`config.mk`:
```
export PLATFORM = asap7
export DESIGN_NAME = preamble_inserter_wide
export DESIGN_NICKNAME = d
export VERILOG_FILES = /design/src/rtl/ble_types_pkg.sv /design/src/rtl/preamble_inserter_wide.sv
export SDC_FILE = /design/constraint.sdc
export NUM_CORES = 1
export LEC_CHECK = 0
export BUFFER_PORTS_ARGS = -buffer_cell BUFx2_ASAP7_75t_R
export CORE_MARGIN = 0.75
export CORE_UTILIZATION = 55
export CORNER = TC
export DETAILED_ROUTE_END_ITERATION = 10
export HOLD_SLACK_MARGIN = 12.0
export PLACE_DENSITY = 0.76
export SYNTH_ARGS = -nofsm -noshare
export SYNTH_HDL_FRONTEND = slang
export SYNTH_SLANG_ARGS = --single-unit
```
`constraint.sdc`:
```
# times in ps, capacitances in fF
create_clock -name aclk -period 370 [get_ports aclk]
set_input_delay 0 -clock aclk [delete_from_list [all_inputs] [get_ports aclk]]
set_output_delay 0 -clock aclk [all_outputs]
set_load 3 [all_outputs]
```
`src/rtl/ble_types_pkg.sv`:
```
// Shared BLE baseband types: PHY select, preamble lengths/patterns and the
// helpers that pick them, used by TX preamble insertion and RX correlators.
package ble_types;

    typedef enum logic [1:0] {
        BLE_PHY_1M    = 2'd0,
        BLE_PHY_2M    = 2'd1,
        BLE_PHY_CODED = 2'd2
    } ble_phy_t;

    localparam int unsigned BLE_PREAMBLE_LEN_1M    = 8;
    localparam int unsigned BLE_PREAMBLE_LEN_2M    = 16;
    localparam int unsigned BLE_PREAMBLE_LEN_CODED = 80;
    localparam int unsigned BLE_PREAMBLE_LEN_MAX   = 80;

    localparam logic [7:0]  BLE_PREAMBLE_1M    = 8'hAA;
    localparam logic [15:0] BLE_PREAMBLE_2M    = 16'hAAAA;
    localparam logic [79:0] BLE_PREAMBLE_CODED = {10{8'b00111100}};

    // Uncoded preambles alternate starting with the access-address first bit;
    // the base constants start with 0, so a first bit of 1 inverts them.
    function automatic logic [79:0] ble_preamble_pattern(input ble_phy_t phy, input logic first_bit);
        logic [79:0] pattern;
        pattern = '0;
        case (phy)
            BLE_PHY_2M:    pattern[15:0] = first_bit ? ~BLE_PREAMBLE_2M : BLE_PREAMBLE_2M;
            BLE_PHY_CODED: pattern       = BLE_PREAMBLE_CODED;
            default:       pattern[7:0]  = first_bit ? ~BLE_PREAMBLE_1M : BLE_PREAMBLE_1M;
        endcase
        return pattern;
    endfunction

    function automatic logic [6:0] ble_preamble_len(input ble_phy_t phy);
        logic [6:0] len;
        case (phy)
            BLE_PHY_2M:    len = 7'(BLE_PREAMBLE_LEN_2M);
            BLE_PHY_CODED: len = 7'(BLE_PREAMBLE_LEN_CODED);
            default:       len = 7'(BLE_PREAMBLE_LEN_1M);
        endcase
        return len;
    endfunction

endpackage

```
`src/rtl/preamble_inserter_wide.sv`:
```
// Prepends the PHY-specific BLE preamble to an AXI-Stream packet carried in
// DataWidth-bit beats, then streams the packet through one register stage.
module preamble_inserter_wide
    import ble_types::*;
#(
    parameter int DataWidth = 1
) (
    input  logic                 aclk,
    input  logic                 aresetn,
    input  logic                 restart,
    input  ble_phy_t             phy,
    input  logic [DataWidth-1:0] input_tdata,
    input  logic                 input_tvalid,
    output logic                 input_tready,
    input  logic                 input_tlast,
    output logic [DataWidth-1:0] output_tdata,
    output logic                 output_tvalid,
    input  logic                 output_tready,
    output logic                 output_tlast,
    output logic                 busy,
    output logic                 done
);

    generate
        if (!(DataWidth == 1 || DataWidth == 2 || DataWidth == 4 || DataWidth == 8)) begin : g_bad_width
            $error("preamble_inserter_wide: DataWidth must be 1, 2, 4 or 8");
        end
    endgenerate

    typedef enum logic [1:0] {
        ST_IDLE,
        ST_ARMED,
        ST_PREAMBLE,
        ST_DATA
    } state_t;

    state_t               state_q, state_d;
    logic [6:0]           counter_q, counter_d;
    ble_phy_t             phy_q, phy_d;
    logic [79:0]          pattern_q, pattern_d;
    logic [DataWidth-1:0] hold_data_q, hold_data_d;
    logic                 hold_last_q, hold_last_d;
    logic [DataWidth-1:0] out_data_q, out_data_d;
    logic                 out_valid_q, out_valid_d;
    logic                 out_last_q, out_last_d;
    logic                 done_q, done_d;

    logic [79:0] capture_pattern;
    logic [6:0]  preamble_beats;
    logic        in_fire;
    logic        out_fire;

    assign capture_pattern = ble_preamble_pattern(phy, input_tdata[0]);
    assign preamble_beats  = ble_preamble_len(phy_q) / 7'(DataWidth);
    assign in_fire         = input_tvalid && input_tready;
    assign out_fire        = out_valid_q && output_tready;

    // Once the final beat sits in the output register no more input is taken,
    // otherwise the next packet's first beat would slip into this one.
    always_comb begin
        input_tready = 1'b0;
        case (state_q)
            ST_ARMED: input_tready = 1'b1;
            ST_DATA:  input_tready = (!out_valid_q || output_tready) && !out_last_q;
            default:  input_tready = 1'b0;
        endcase
    end

    always_comb begin
        state_d     = state_q;
        counter_d   = counter_q;
        phy_d       = phy_q;
        pattern_d   = pattern_q;
        hold_data_d = hold_data_q;
        hold_last_d = hold_last_q;
        out_data_d  = out_data_q;
        out_valid_d = out_valid_q;
        out_last_d  = out_last_q;
        done_d      = 1'b0;

        if (restart) begin
            state_d     = ST_ARMED;
            counter_d   = '0;
            hold_data_d = '0;
            hold_last_d = 1'b0;
            out_valid_d = 1'b0;
            out_last_d  = 1'b0;
        end else begin
            case (state_q)
                ST_ARMED: begin
                    if (in_fire) begin
                        hold_data_d = input_tdata;
                        hold_last_d = input_tlast;
                        phy_d       = phy;
                        pattern_d   = capture_pattern;
                        out_data_d  = capture_pattern[DataWidth-1:0];
                        out_valid_d = 1'b1;
                        out_last_d  = 1'b0;
                        counter_d   = 7'd1;
                        state_d     = ST_PREAMBLE;
                    end
                end
                ST_PREAMBLE: begin
                    if (out_fire) begin
                        if (counter_q == preamble_beats) begin
                            out_data_d = hold_data_q;
                            out_last_d = hold_last_q;
                            state_d    = ST_DATA;
                        end else begin
                            out_data_d = pattern_q[counter_q*DataWidth +: DataWidth];
                            counter_d  = counter_q + 7'd1;
                        end
                    end
                end
                ST_DATA: begin
                    if (out_fire && out_last_q) begin
                        out_valid_d = 1'b0;
                        out_last_d  = 1'b0;
                        done_d      = 1'b1;
                        state_d     = ST_IDLE;
                    end else if (in_fire) begin
                        out_data_d  = input_tdata;
                        out_last_d  = input_tlast;
                        out_valid_d = 1'b1;
                    end else if (out_fire) begin
                        out_valid_d = 1'b0;
                    end
                end
                default: state_d = state_q;
            endcase
        end
    end

    always_ff @(posedge aclk) begin
        if (!aresetn) begin
            state_q     <= ST_IDLE;
            counter_q   <= '0;
            phy_q       <= BLE_PHY_1M;
            pattern_q   <= '0;
            hold_data_q <= '0;
            hold_last_q <= 1'b0;
            out_data_q  <= '0;
            out_valid_q <= 1'b0;
            out_last_q  <= 1'b0;
            done_q      <= 1'b0;
        end else begin
            state_q     <= state_d;
            counter_q   <= counter_d;
            phy_q       <= phy_d;
            pattern_q   <= pattern_d;
            hold_data_q <= hold_data_d;
            hold_last_q <= hold_last_d;
            out_data_q  <= out_data_d;
            out_valid_q <= out_valid_d;
            out_last_q  <= out_last_d;
            done_q      <= done_d;
        end
    end

    assign output_tdata  = out_data_q;
    assign output_tvalid = out_valid_q;
    assign output_tlast  = out_last_q;
    assign busy          = (state_q != ST_IDLE);
    assign done          = done_q;

endmodule
```
# After elaboration in Yosys (flattened, before gate mapping)

Index checks and enable logic that the tools add are counted.

Register bits after elaboration: 97
Bits in latches: 0
RAM bits: 0
ROM bits: 0
Bits of input ports: 9
Output and inout bits: 6
Word-level logic and storage cells: 94
Memories kept: 0

Add/subtract/negate cells: 1
$mul: 0
Divide/modulo/power cells: 0
Order comparisons: 0
Equal/unequal tests: 21
Shifts and indexed selects: 1
Mux-type cells: 35
Bitwise operators: 3
Reductions and logical operators: 22

Operator list:

| operator              | number |
|---|---|
| $shiftx A80 B8 Y1     | 1 |
| $mux W62              | 1 |
| $pmux W8 S2           | 2 |
| $pmux W7 S2           | 2 |
| $mux W7               | 3 |
| $mux W1               | 16 |
| $mux W16              | 1 |
| $ne A3 B3 Y1 const B  | 5 |
| $reduce_and A5 Y1     | 3 |
| $ne A2 B2 Y1 const B  | 7 |
| $eq A2 B2 Y1 const B  | 4 |
| $mux W2               | 4 |
| $mux W8               | 1 |
| $add A7 B1 Y7 const B | 1 |
| $eq A7 B7 Y1          | 1 |
| $eq A2 B1 Y1 const B  | 3 |
| $pmux W1 S3           | 2 |
| $pmux W2 S3           | 1 |
| $reduce_and A3 Y1     | 2 |
| $reduce_and A6 Y1     | 1 |
| $reduce_bool A2 Y1    | 3 |
| $logic_and A1 B1 Y1   | 4 |
| $ne A4 B4 Y1 const B  | 1 |
| $pmux W1 S2           | 2 |
| 9 further kinds       | 12 |

# Logic depth before layout (Yosys ltp)

Gate-level depths: netlist (run 1).

Word-level depth: 8
Depth in mapped cells: 7
Depth with buffers taken out: 6

# Least setup slack after synthesis (run 1)

OpenSTA, ideal clock, no wires.

Kind: register -> register
Start point: reg state_q[1]
End point: reg counter_q[6]
Setup time: 17.0 ps
Arrival: 254.1 ps
Data required time: 353.0 ps
Slack: 98.9 ps
Stages on the path, launching flop included: 8
Buffers on the path: 1
Period minus slack after synthesis: 271.1 ps
Cells stage by stage: DFFHQNx1 INVx3 BUFx6f OA211x2 AO21x2 NOR3x1 AND5x1 AO21x2

Word-level cells in the longest chain between the ends: 5
Elaborated cells between the ends (all ways): 11
Those cells by class: eq/ne (6); mux (2); reduce/logical (3)

Ends and longest elaborated chain:

| element                                             | line                                                       | RTL |
|---|---|---|
| from (decl)                                         | preamble_inserter_wide.sv:37                               | `state_t state_q, state_d;` |
| from (signal assigned)                              | preamble_inserter_wide.sv:147                              | `state_q <= state_d;` |
| $eq A2 B2 Y1 / $eq A2 B1 Y1 (equally long branches) | preamble_inserter_wide.sv:62, preamble_inserter_wide.sv:89 |  |
| $pmux W1 S2                                         | preamble_inserter_wide.sv:62                               | `case (state_q)` |
| $logic_and A1 B1 Y1                                 | preamble_inserter_wide.sv:55                               | `assign in_fire = input_tvalid && input_tready;` |
| $ne A2 B2 Y1 (no line)                              | n/a                                                        |  |
| $reduce_and A4 Y1 (no line)                         | n/a                                                        |  |
| to (signal assigned)                                | preamble_inserter_wide.sv:148                              | `counter_q <= counter_d;` |
| to (decl)                                           | preamble_inserter_wide.sv:38                               | `logic [6:0] counter_q, counter_d;` |

Several ways; a longest one is shown, not always the timed one.
A chain may end at the register's enable or synchronous reset.

# Worst setup path after layout (run 1)

Start point: reg state_q[1]
End point: reg pattern_q[7]

Word-level cells in the longest chain between the ends: 4
Elaborated cells between the ends (all ways): 5
Those cells by class: eq/ne (2); mux (1); reduce/logical (2)

Ends and longest elaborated chain:

| element                                             | line                                                       | RTL |
|---|---|---|
| $eq A2 B2 Y1 / $eq A2 B1 Y1 (equally long branches) | preamble_inserter_wide.sv:62, preamble_inserter_wide.sv:89 |  |
| $pmux W1 S2                                         | preamble_inserter_wide.sv:62                               |  |
| $logic_and A1 B1 Y1                                 | preamble_inserter_wide.sv:55                               |  |
| $reduce_and A3 Y1 (no line) *                       | n/a                                                        |  |
| to (signal assigned)                                | preamble_inserter_wide.sv:150                              | `pattern_q <= pattern_d;` |
| to (decl)                                           | preamble_inserter_wide.sv:40                               | `logic [79:0] pattern_q, pattern_d;` |

Every way passes the cells marked *; elsewhere a longest branch is shown, timed or not.

==> metrics.cfg, run 1 <==
[die]
start_util = 0.579
rows = 23
die_h_um = 7.98
dieArea_um2 = 63.7
core-area_um2 = 39.9
die_w_um = 7.98
pin_count = 15

[job]
drv_cap = 0

[logic_synthesis]
ys_top_cells_by_area = DFFHQNx1 33%, OA211x2 10%, NAND2x1 6.8%, INVx1 5.3%, AND3x1 4.9%
synthCells = 186
synth-warning-count = 1
async_flop_share = 0
synthFlopType = DFFHQNx1
synth_top_area_frac = 0.328
ys_seq_area_frac = 0.328
synth_cell_type_count = 34
syn-num-nets = 195
syn_area_um2 = 23.1
yosysTopAreaCell = DFFHQNx1
yosys_register_bits = 26
avgSynthCellArea_um2 = 0.124

[critical_path]
cp-end-kind = flop
arrival_ps = 395
critPathLaunchType = flop
critPathKind = flop to flop
crit_path_top_delay_cell = DFFHQNx1
critical_path.most_common_cell = BUFx2
worstPathRequired_ps = 413
path_max_fanout = 11
path_cells = INVx3 > OR3x1 > NOR2x1 > NAND2x1 > OAI22x1 > BUFx2 > AND2x2 > BUFx2
critPathMaxStageDelay_ps = 85

[global_routing]
grt_max_degree = 16
m4_usage = 0.0165
grt_busiest_layer = M3
grt.total_usage = 0.0855
grtUsagem3 = 0.187
grt_first_pass_wirelength_um = 730
gr-total-overflow = 0
grt_pass1_vias = 1720
m2_usage = 0.186

[timing]
hold-worst-slack_ps = 17.1
worstMarginPinSlew_ps = 87.8
hold_violations = 0
finalMaxSlewViolations = 0
setup_tns_ps = 0
rsz0062_at_grt = false
fin_crit_sh = 0.951
min_period_ps = 352
finalSetupViolations = 0
finalClockSkew_ps = 4.98
fmax_mhz = 2840
slew_headroom = 0.726

[routing]
wl_m2_um = 167
drt-pass1-iter-count = 3
drt_wl_total_um = 427
wl_m3_um = 223
num_vias = 1705
vias_per_cell = 6.41
wire_per_inst_um = 1.61
drt_iter0_drc = 21
detail-route-antenna-nets = 0
route.detailed.drc = 0
dr_wl_m4_um = 27

[cts]
clkTransAtPathRegs_ps = 47
cts_resized = 0
cts_tree = done
insertion_delay_ps = 53
clockRootBuffer = BUFx2
hold_buffers = 22
postCtsSetupBuffers = 0
cts_buffer_depth = 2
cts.htree.levels = 1
tritoncts.num_buffers = 3
cts.sinks = 26

[power]
p_sw_uw = 44.3
p_int_uw = 110
sw_frac_of_total = 0.287
ir_worst_vdd_mv = 1.98
seqPwrFrac = 0.569
p_leak_uw = 0.0251
pwr-share-comb = 0.193
clkPwrFrac = 0.238
pwr_density_cell_nw_per_um2 = 5780

[layout]
drive_above_1_share = 0.427
fill_cells = 210
antenna_cells = 0
syn2layout_area_growth_pct = 15.7
fin_nets = 230

[min_path]
hold_class = input port to flop

[placement]
place_congestion = 0.511
portBuffers = 14
dp_hpwl_um = 310

[outcome]
status = finished, final reports clean

[routing by layer]
layer  up-vias  part of all wire
M7           -                 0
M6           0                 0
M5           0             0.019
M4          13             0.063
M3          67              0.52
M2         913              0.39
M1         712                 -
[cell type report]
type / count / area, um2 / share of cell area
clock buffer: 3 / 0.219 / 0.00817
clock inverter: 1 / 0.0729 / 0.00272
inverter: 29 / 1.30 / 0.0485
multi-input combinational: 124 / 13.5 / 0.506
sequential: 26 / 7.58 / 0.283
tap: 46 / 1.34 / 0.0501
timing repair buffer: 37 / 2.71 / 0.101
[per-stage QoR]
stage                     cell area (um2)  power (uW)  worst slack [ps]   util  cells
after global routing                 26.8         159              5.44  0.670    266
after floorplan                      23.1         113              98.9      -    186
after global placement               24.9         117              66.2  0.623    240
after detailed placement             24.9         117              56.1  0.623    240
after CTS                            26.8         155              19.9  0.670    266
final                                26.8         155              18.1  0.670    266
[layout by cell type (no fill, tap or decap), drive strengths merged, types with 3 or more instances in the layout]
cell    Yosys  final
BUF         7     40
INV        29     30
DFFHQN     26     26
OA211      20     20
NAND2      18     18
AND3       13     13
OR3        13     13
OA21       11     11
AO21        9      9
AND2        7      7
NOR2        4      4
NOR3        3      3
OAI21       3      3
XNOR2       3      3
OR2         3      3
[power by group through the flow]
stage | combinational (uW) | clock (uW) | sequential [uW]
after detailed placement | 25.5 | 0 | 91.9
final | 29.8 | 36.8 | 88.0
after global placement | 25.2 | 0 | 91.8
after global routing | 31.3 | 39.3 | 88.2
after floorplan | 21.4 | 0 | 91.3
after CTS | 29.6 | 37.3 | 88.0
[cell families (layout without fill, tap and decap cells)]
group,after synthesis,after routing,synth area share
flops,26,26,0.328
simple gates,65,65,0.264
buf+inv,36,70,0.0870
xor+xnor,5,5,0.0353
compound gates,54,54,0.286
[worst max-delay path: cells and delay by family (launching register included)]
kind,cells,cell delay (ps)
AO/OA/AOI/OAI,1,19
buffers and inverters,3,68
flip-flops,1,85
AND/OR/NAND/NOR,4,168
[final timing paths]
path | from | endpoint | slack (ps) | depth (start not counted)
hold reg to reg | pattern_q[6] | pattern_q[6] | 69 | 2
setup reg to reg | state_q[1] | pattern_q[7] | 18 | 8
setup / recovery | state_q[1] | pattern_q[7] | 18 | 8
hold / removal | input_tvalid | state_q[1] | 17 | 4
[synth_stat cells, types with 2 or more instances]
master,instances
OR3x1,13
AO21x1,7
OA31x2,2
AO21x2,2
DFFHQNx1,26
BUFx2,3
NOR2x1,4
AND2x2,7
AND3x1,13
OA211x2,20
NOR3x1,3
XNOR2x2,3
BUFx6f,2
OAI21x1,3
OAI22x1,2
INVx1,28
OA21x2,11
AOI21x1,2
OA221x2,2
NAND2x1,18
AND5x1,2
[registers in the layout, indices dropped and copies added (netlist names)]
register	cells
phy_q	2
state_q	2
counter_q	7
output_tdata	1
done	1
output_tlast	1
output_tvalid	1
hold_data_q	1
hold_last_q	1
pattern_q	9
(Power assumes the default switching activity.)
==> run 2, diff against run 1 <==
- CORE_ASPECT_RATIO: default -> 1.75
- HOLD_SLACK_MARGIN: 12.0 -> default
==> metrics.cfg, run 2 (synthesis results as in run 1) <==
[outcome]
status = finished, final reports clean

[layout]
antenna_cells = 0
most-common-layout-cells = 29 x BUFx2, 28 x INVx1, 26 x DFFHQNx1, 20 x OA211x2, 18 x NAND2x1
regMostFlops = pattern_q
final_common_cell = BUFx2
syn2layout_area_growth_pct = 14.8
fin_area_um2 = 26.5
fill_cells = 234
reg_top3 = pattern_q: 9 flops, counter_q: 7 flops
drive_above_1_share = 0.400
largest_register_ffs = 9
instances_no_fill = 272
fin_nets = 220

[critical_path]
path_max_fanout = 11
cp-end-kind = flop
crit_path_top_delay_cell = DFFHQNx1
worstPathRequired_ps = 411
critPathMaxStageDelay_ps = 85
cp_num_buf_inv = 1
path_delay_family = simple AND/OR/NAND/NOR gates
path_cells = INVx3 > OR3x1 > NOR2x1 > NAND2x1 > OAI22x1 > AND2x2
critPathKind = flop to flop
critPathLaunchType = flop
arrival_ps = 364

[cts]
cts_tree = done
postCtsSetupBuffers = 0
cts.sinks = 26
insertion_delay_ps = 52
cts.htree.levels = 1
tritoncts.num_buffers = 3
clkTransAtPathRegs_ps = 45
cts_buffer_depth = 2
clockRootBuffer = BUFx2

[die]
start_util = 0.568
die_w_um = 6.40
dieArea_um2 = 64.5
die_h_um = 10.1
rows = 31
core-area_um2 = 40.7
pin_count = 15

[routing]
drt_iter0_drc = 43
detail-route-antenna-nets = 0
vias_per_cell = 6.40
num_vias = 1740
wl_m3_um = 265
wl_m2_um = 132
drt_wl_total_um = 442
route.detailed.drc = 0
drt-pass1-iter-count = 2
dr_wl_m4_um = 30
wire_per_inst_um = 1.63
top_layer = M5

[power]
seqPwrFrac = 0.570
clkPwrFrac = 0.247
pwr_density_cell_nw_per_um2 = 5820
pwr-share-comb = 0.183
p_leak_uw = 0.0242
sw_frac_of_total = 0.271
p_int_uw = 113
p_sw_uw = 41.8
ir_worst_vdd_mv = 3.01

[global_routing]
gr-total-overflow = 0
grt_max_degree = 15
grt_first_pass_wirelength_um = 712
grt.total_usage = 0.0868
grt_pass1_vias = 1692

[min_path]
hold_class = input port to flop

[placement]
place_congestion = 0.509
dp_hpwl_um = 346
portBuffers = 14
post_dp_cell_area_um2 = 25.3
dpl.cell_count = 256
dpl_worst_slack_ps = 53.1

[timing]
slew_headroom = 0.724
layout_setup_ws_ps = 46.5
finalClockSkew_ps = 5.20
rsz0062_at_grt = false
finalSetupViolations = 0
worstMarginPinSlew_ps = 88.2
fin_crit_sh = 0.874
min_period_ps = 323
setup_tns_ps = 0
hold_violations = 0
finalMaxSlewViolations = 0
fmax_mhz = 3090

[job]
drv_cap = 0

[run 2: routing by layer]
layer / vias to the layer above / track usage
M1: 693 / -
M2: 951 / 0.134
M3: 78 / 0.227
M4: 18 / 0.0201
M5: 0 / 0.0288
M6: 0 / 0
M7: - / 0
[run 2: worst min-delay path, stage by stage]
cell and delay, ps:
BUFx2 17, OR3x1 19, AND3x1 26, AOI211x1 11
[run 2: repair_timing]
| item | CTS | global route |
|---|---|---|
| hold endpoints to repair | 13 | 1 |
| gates resized for setup | 0 | 0 |
| hold buffers | 11 | 1 |
| endpoints found under the setup margin | 0 | 0 |
[run 2: area by class of cell]
cell class / count / area [um2] / share of cell area
Multi-Input combinational cell: 124 / 13.5 / 0.510
Clock buffer: 4 / 0.335 / 0.0126
Tap cell: 62 / 1.81 / 0.0681
Timing Repair Buffer: 27 / 1.98 / 0.0747
Sequential cell: 26 / 7.58 / 0.286
Inverter: 29 / 1.30 / 0.0489
[run 2: through the flow]
stage | total power (uW) | hold slack, ps | utilization
6_report | 154 | 0.629 | 0.652
5_1_grt | 158 | 1.38 | 0.652
4_1_cts | 155 | 0.277 | 0.651
3_5_place_dp | 118 | 37.7 | 0.623
3_3_place_gp | 117 | 37.5 | 0.623
2_1_floorplan | 113 | 12.7 | -
[run 2: final timing paths]
| kind | cells past startpoint | to | from | slack, ps |
|---|---|---|---|---|
| max reg2reg | 6 | pattern_q[6] | state_q[1] | 47 |
| max | 6 | pattern_q[6] | state_q[1] | 47 |
| min reg2reg | 1 | pattern_q[13] | pattern_q[13] | 58 |
| min | 4 | pattern_q[13] | phy[1] | 0.6 |
[run 2: power by group through the flow]
stage | clock network [uW] | registers, uW | logic (uW)
after detailed placement | 0 | 91.8 | 25.9
final | 38.2 | 88.0 | 28.3
after global routing | 40.2 | 88.1 | 29.6
after global placement | 0 | 91.8 | 25.4
after floorplan | 0 | 91.3 | 21.4
after CTS | 38.6 | 88.0 | 28.0
==> run 3, diff against run 2 <==
- GPL_TIMING_DRIVEN: default -> 0
==> metrics.cfg, run 3 (synthesis results as in run 1) <==
[timing]
setup_tns_ps = 0
fmax_mhz = 3460
finalClockSkew_ps = 4.98
finalSetupViolations = 0
finalMaxSlewViolations = 0
rsz0062_at_grt = false
worstMarginPinSlew_ps = 83.2
min_period_ps = 289
hold_violations = 0
fin_crit_sh = 0.782
layout_setup_ws_ps = 80.7
slew_headroom = 0.740

[cts]
cts_tree = done
clkTransAtPathRegs_ps = 44
tritoncts.num_buffers = 3
cts.htree.levels = 1
insertion_delay_ps = 51
cts_resized = 0
cts.sinks = 26
clockRootBuffer = BUFx2
cts_buffer_depth = 2

[critical_path]
cp-end-kind = flop
timing.rr.start = state_q[1]
endpoint = pattern_q[6]
rr_worst_depth = 7
arrival_ps = 330
cp-startpoint = state_q[1]
critPathKind = flop to flop
critPathLaunchType = flop
r2r-end = pattern_q[6]
path_max_fanout = 10
ff2ff_setup_slack_ps = 81
worstPathRequired_ps = 411

[layout]
instances_no_fill = 277
drive_above_1_share = 0.414
regMostFlops = pattern_q
fin_nets = 226
finish.utilization = 0.665
syn2layout_area_growth_pct = 17.0
antenna_cells = 0
final_common_cell = BUFx2
reg_top3 = pattern_q: 9 flops, counter_q: 7 flops
most-common-layout-cells = 32 x BUFx2, 28 x INVx1, 26 x DFFHQNx1, 20 x OA211x2, 18 x NAND2x1
multi_input_area_um2 = 13.5
fill_cells = 222
largest_register_ffs = 9
regArea_um2 = 7.58

[die]
pin_count = 15
core-area_um2 = 40.7
die_h_um = 10.1
die_w_um = 6.40
start_util = 0.568
dieArea_um2 = 64.5
rows = 31

[power]
pwr_density_cell_nw_per_um2 = 5550
p_leak_uw = 0.0252
power_uw = 150
ir_worst_vdd_mv = 2.32

[routing]
detail-route-antenna-nets = 0
drt-pass1-iter-count = 2
route.detailed.drc = 0
wire_per_inst_um = 1.55
vias_per_cell = 6.21
num_vias = 1720
drt_wl_total_um = 429
drt_iter0_drc = 38

[placement]
portBuffers = 14
dp_hpwl_um = 338
dpl_worst_slack_ps = 84.5
dpl.cell_count = 262
place_congestion = 0.533

[job]
drv_cap = 0

[global_routing]
grt_pass1_vias = 1719
grt.total_usage = 0.0843
grt_max_degree = 14
grt_first_pass_wirelength_um = 707
gr-total-overflow = 0

[outcome]
status = finished, final reports clean

[min_path]
hold_class = input port to flop

==> run 3: cell count changes in the layout (fill, tap and decap cells not counted), sizes merged <==
cell,previous run,this run
BUF,31,36
==> run 3: metal layers <==
layer	routed length, um	GRT usage
M6	0	0
M7	0	0
M2	137	0.139
M4	21	0.0149
M3	261	0.221
M5	9	0.0228
==> run 3: area by class of cell <==
cell class                 count  area share
buffer                         7      0.0264
clock buffer                   3     0.00809
inverter                      29      0.0480
multi-input combinational    124       0.500
sequential                    26       0.280
tap                           62      0.0668
timing repair buffer          26      0.0701
==> run 3: worst min-delay path by stage <==
stage                            from       endpoint  slack [ps]  depth (start not counted)
after global routing           phy[1]  pattern_q[14]           1                          4
after CTS                      phy[1]  pattern_q[13]         0.4                          4
final                          phy[1]  pattern_q[14]         0.3                          4
after floorplan           input_tdata   pattern_q[7]          13                          2
after global placement    input_tlast    hold_last_q          37                          2
after detailed placement  input_tlast    hold_last_q          38                          2
==> run 3: repair_timing <==
item                                   in CTS  in global routing
setup buffers                               0                  0
setup endpoints to repair                   0                  0
endpoints found under the hold margin      16                  3
hold buffers                               10                  2
==> run 3: metrics by stage <==
step / instance area, um2 / hold slack, ps
6_report: 27.0 / 0.299
5_1_grt: 27.0 / 1.00
4_1_cts: 26.9 / 0.406
3_5_place_dp: 26.0 / 37.9
3_3_place_gp: 26.0 / 37.2
2_1_floorplan: 23.1 / 12.7
==> run 3: power by group <==
part	total [uW]	leakage (uW)	switching [uW]	internal (uW)
Clock	32.9	0.000205	24.4	8.54
Sequential	87.7	0.00574	2.05	85.7
Combinational	29.6	0.0193	15.0	14.6
Total	150	0.0252	41.4	109
==> run 3: critical path, stage by stage (launching register included) <==
cell      delay, ps
DFFHQNx1         86
INVx3            15
OR3x1            32
BUFx6f           24
NOR2x1           44
NAND2x1          31
OAI22x1          20
AND2x2           24
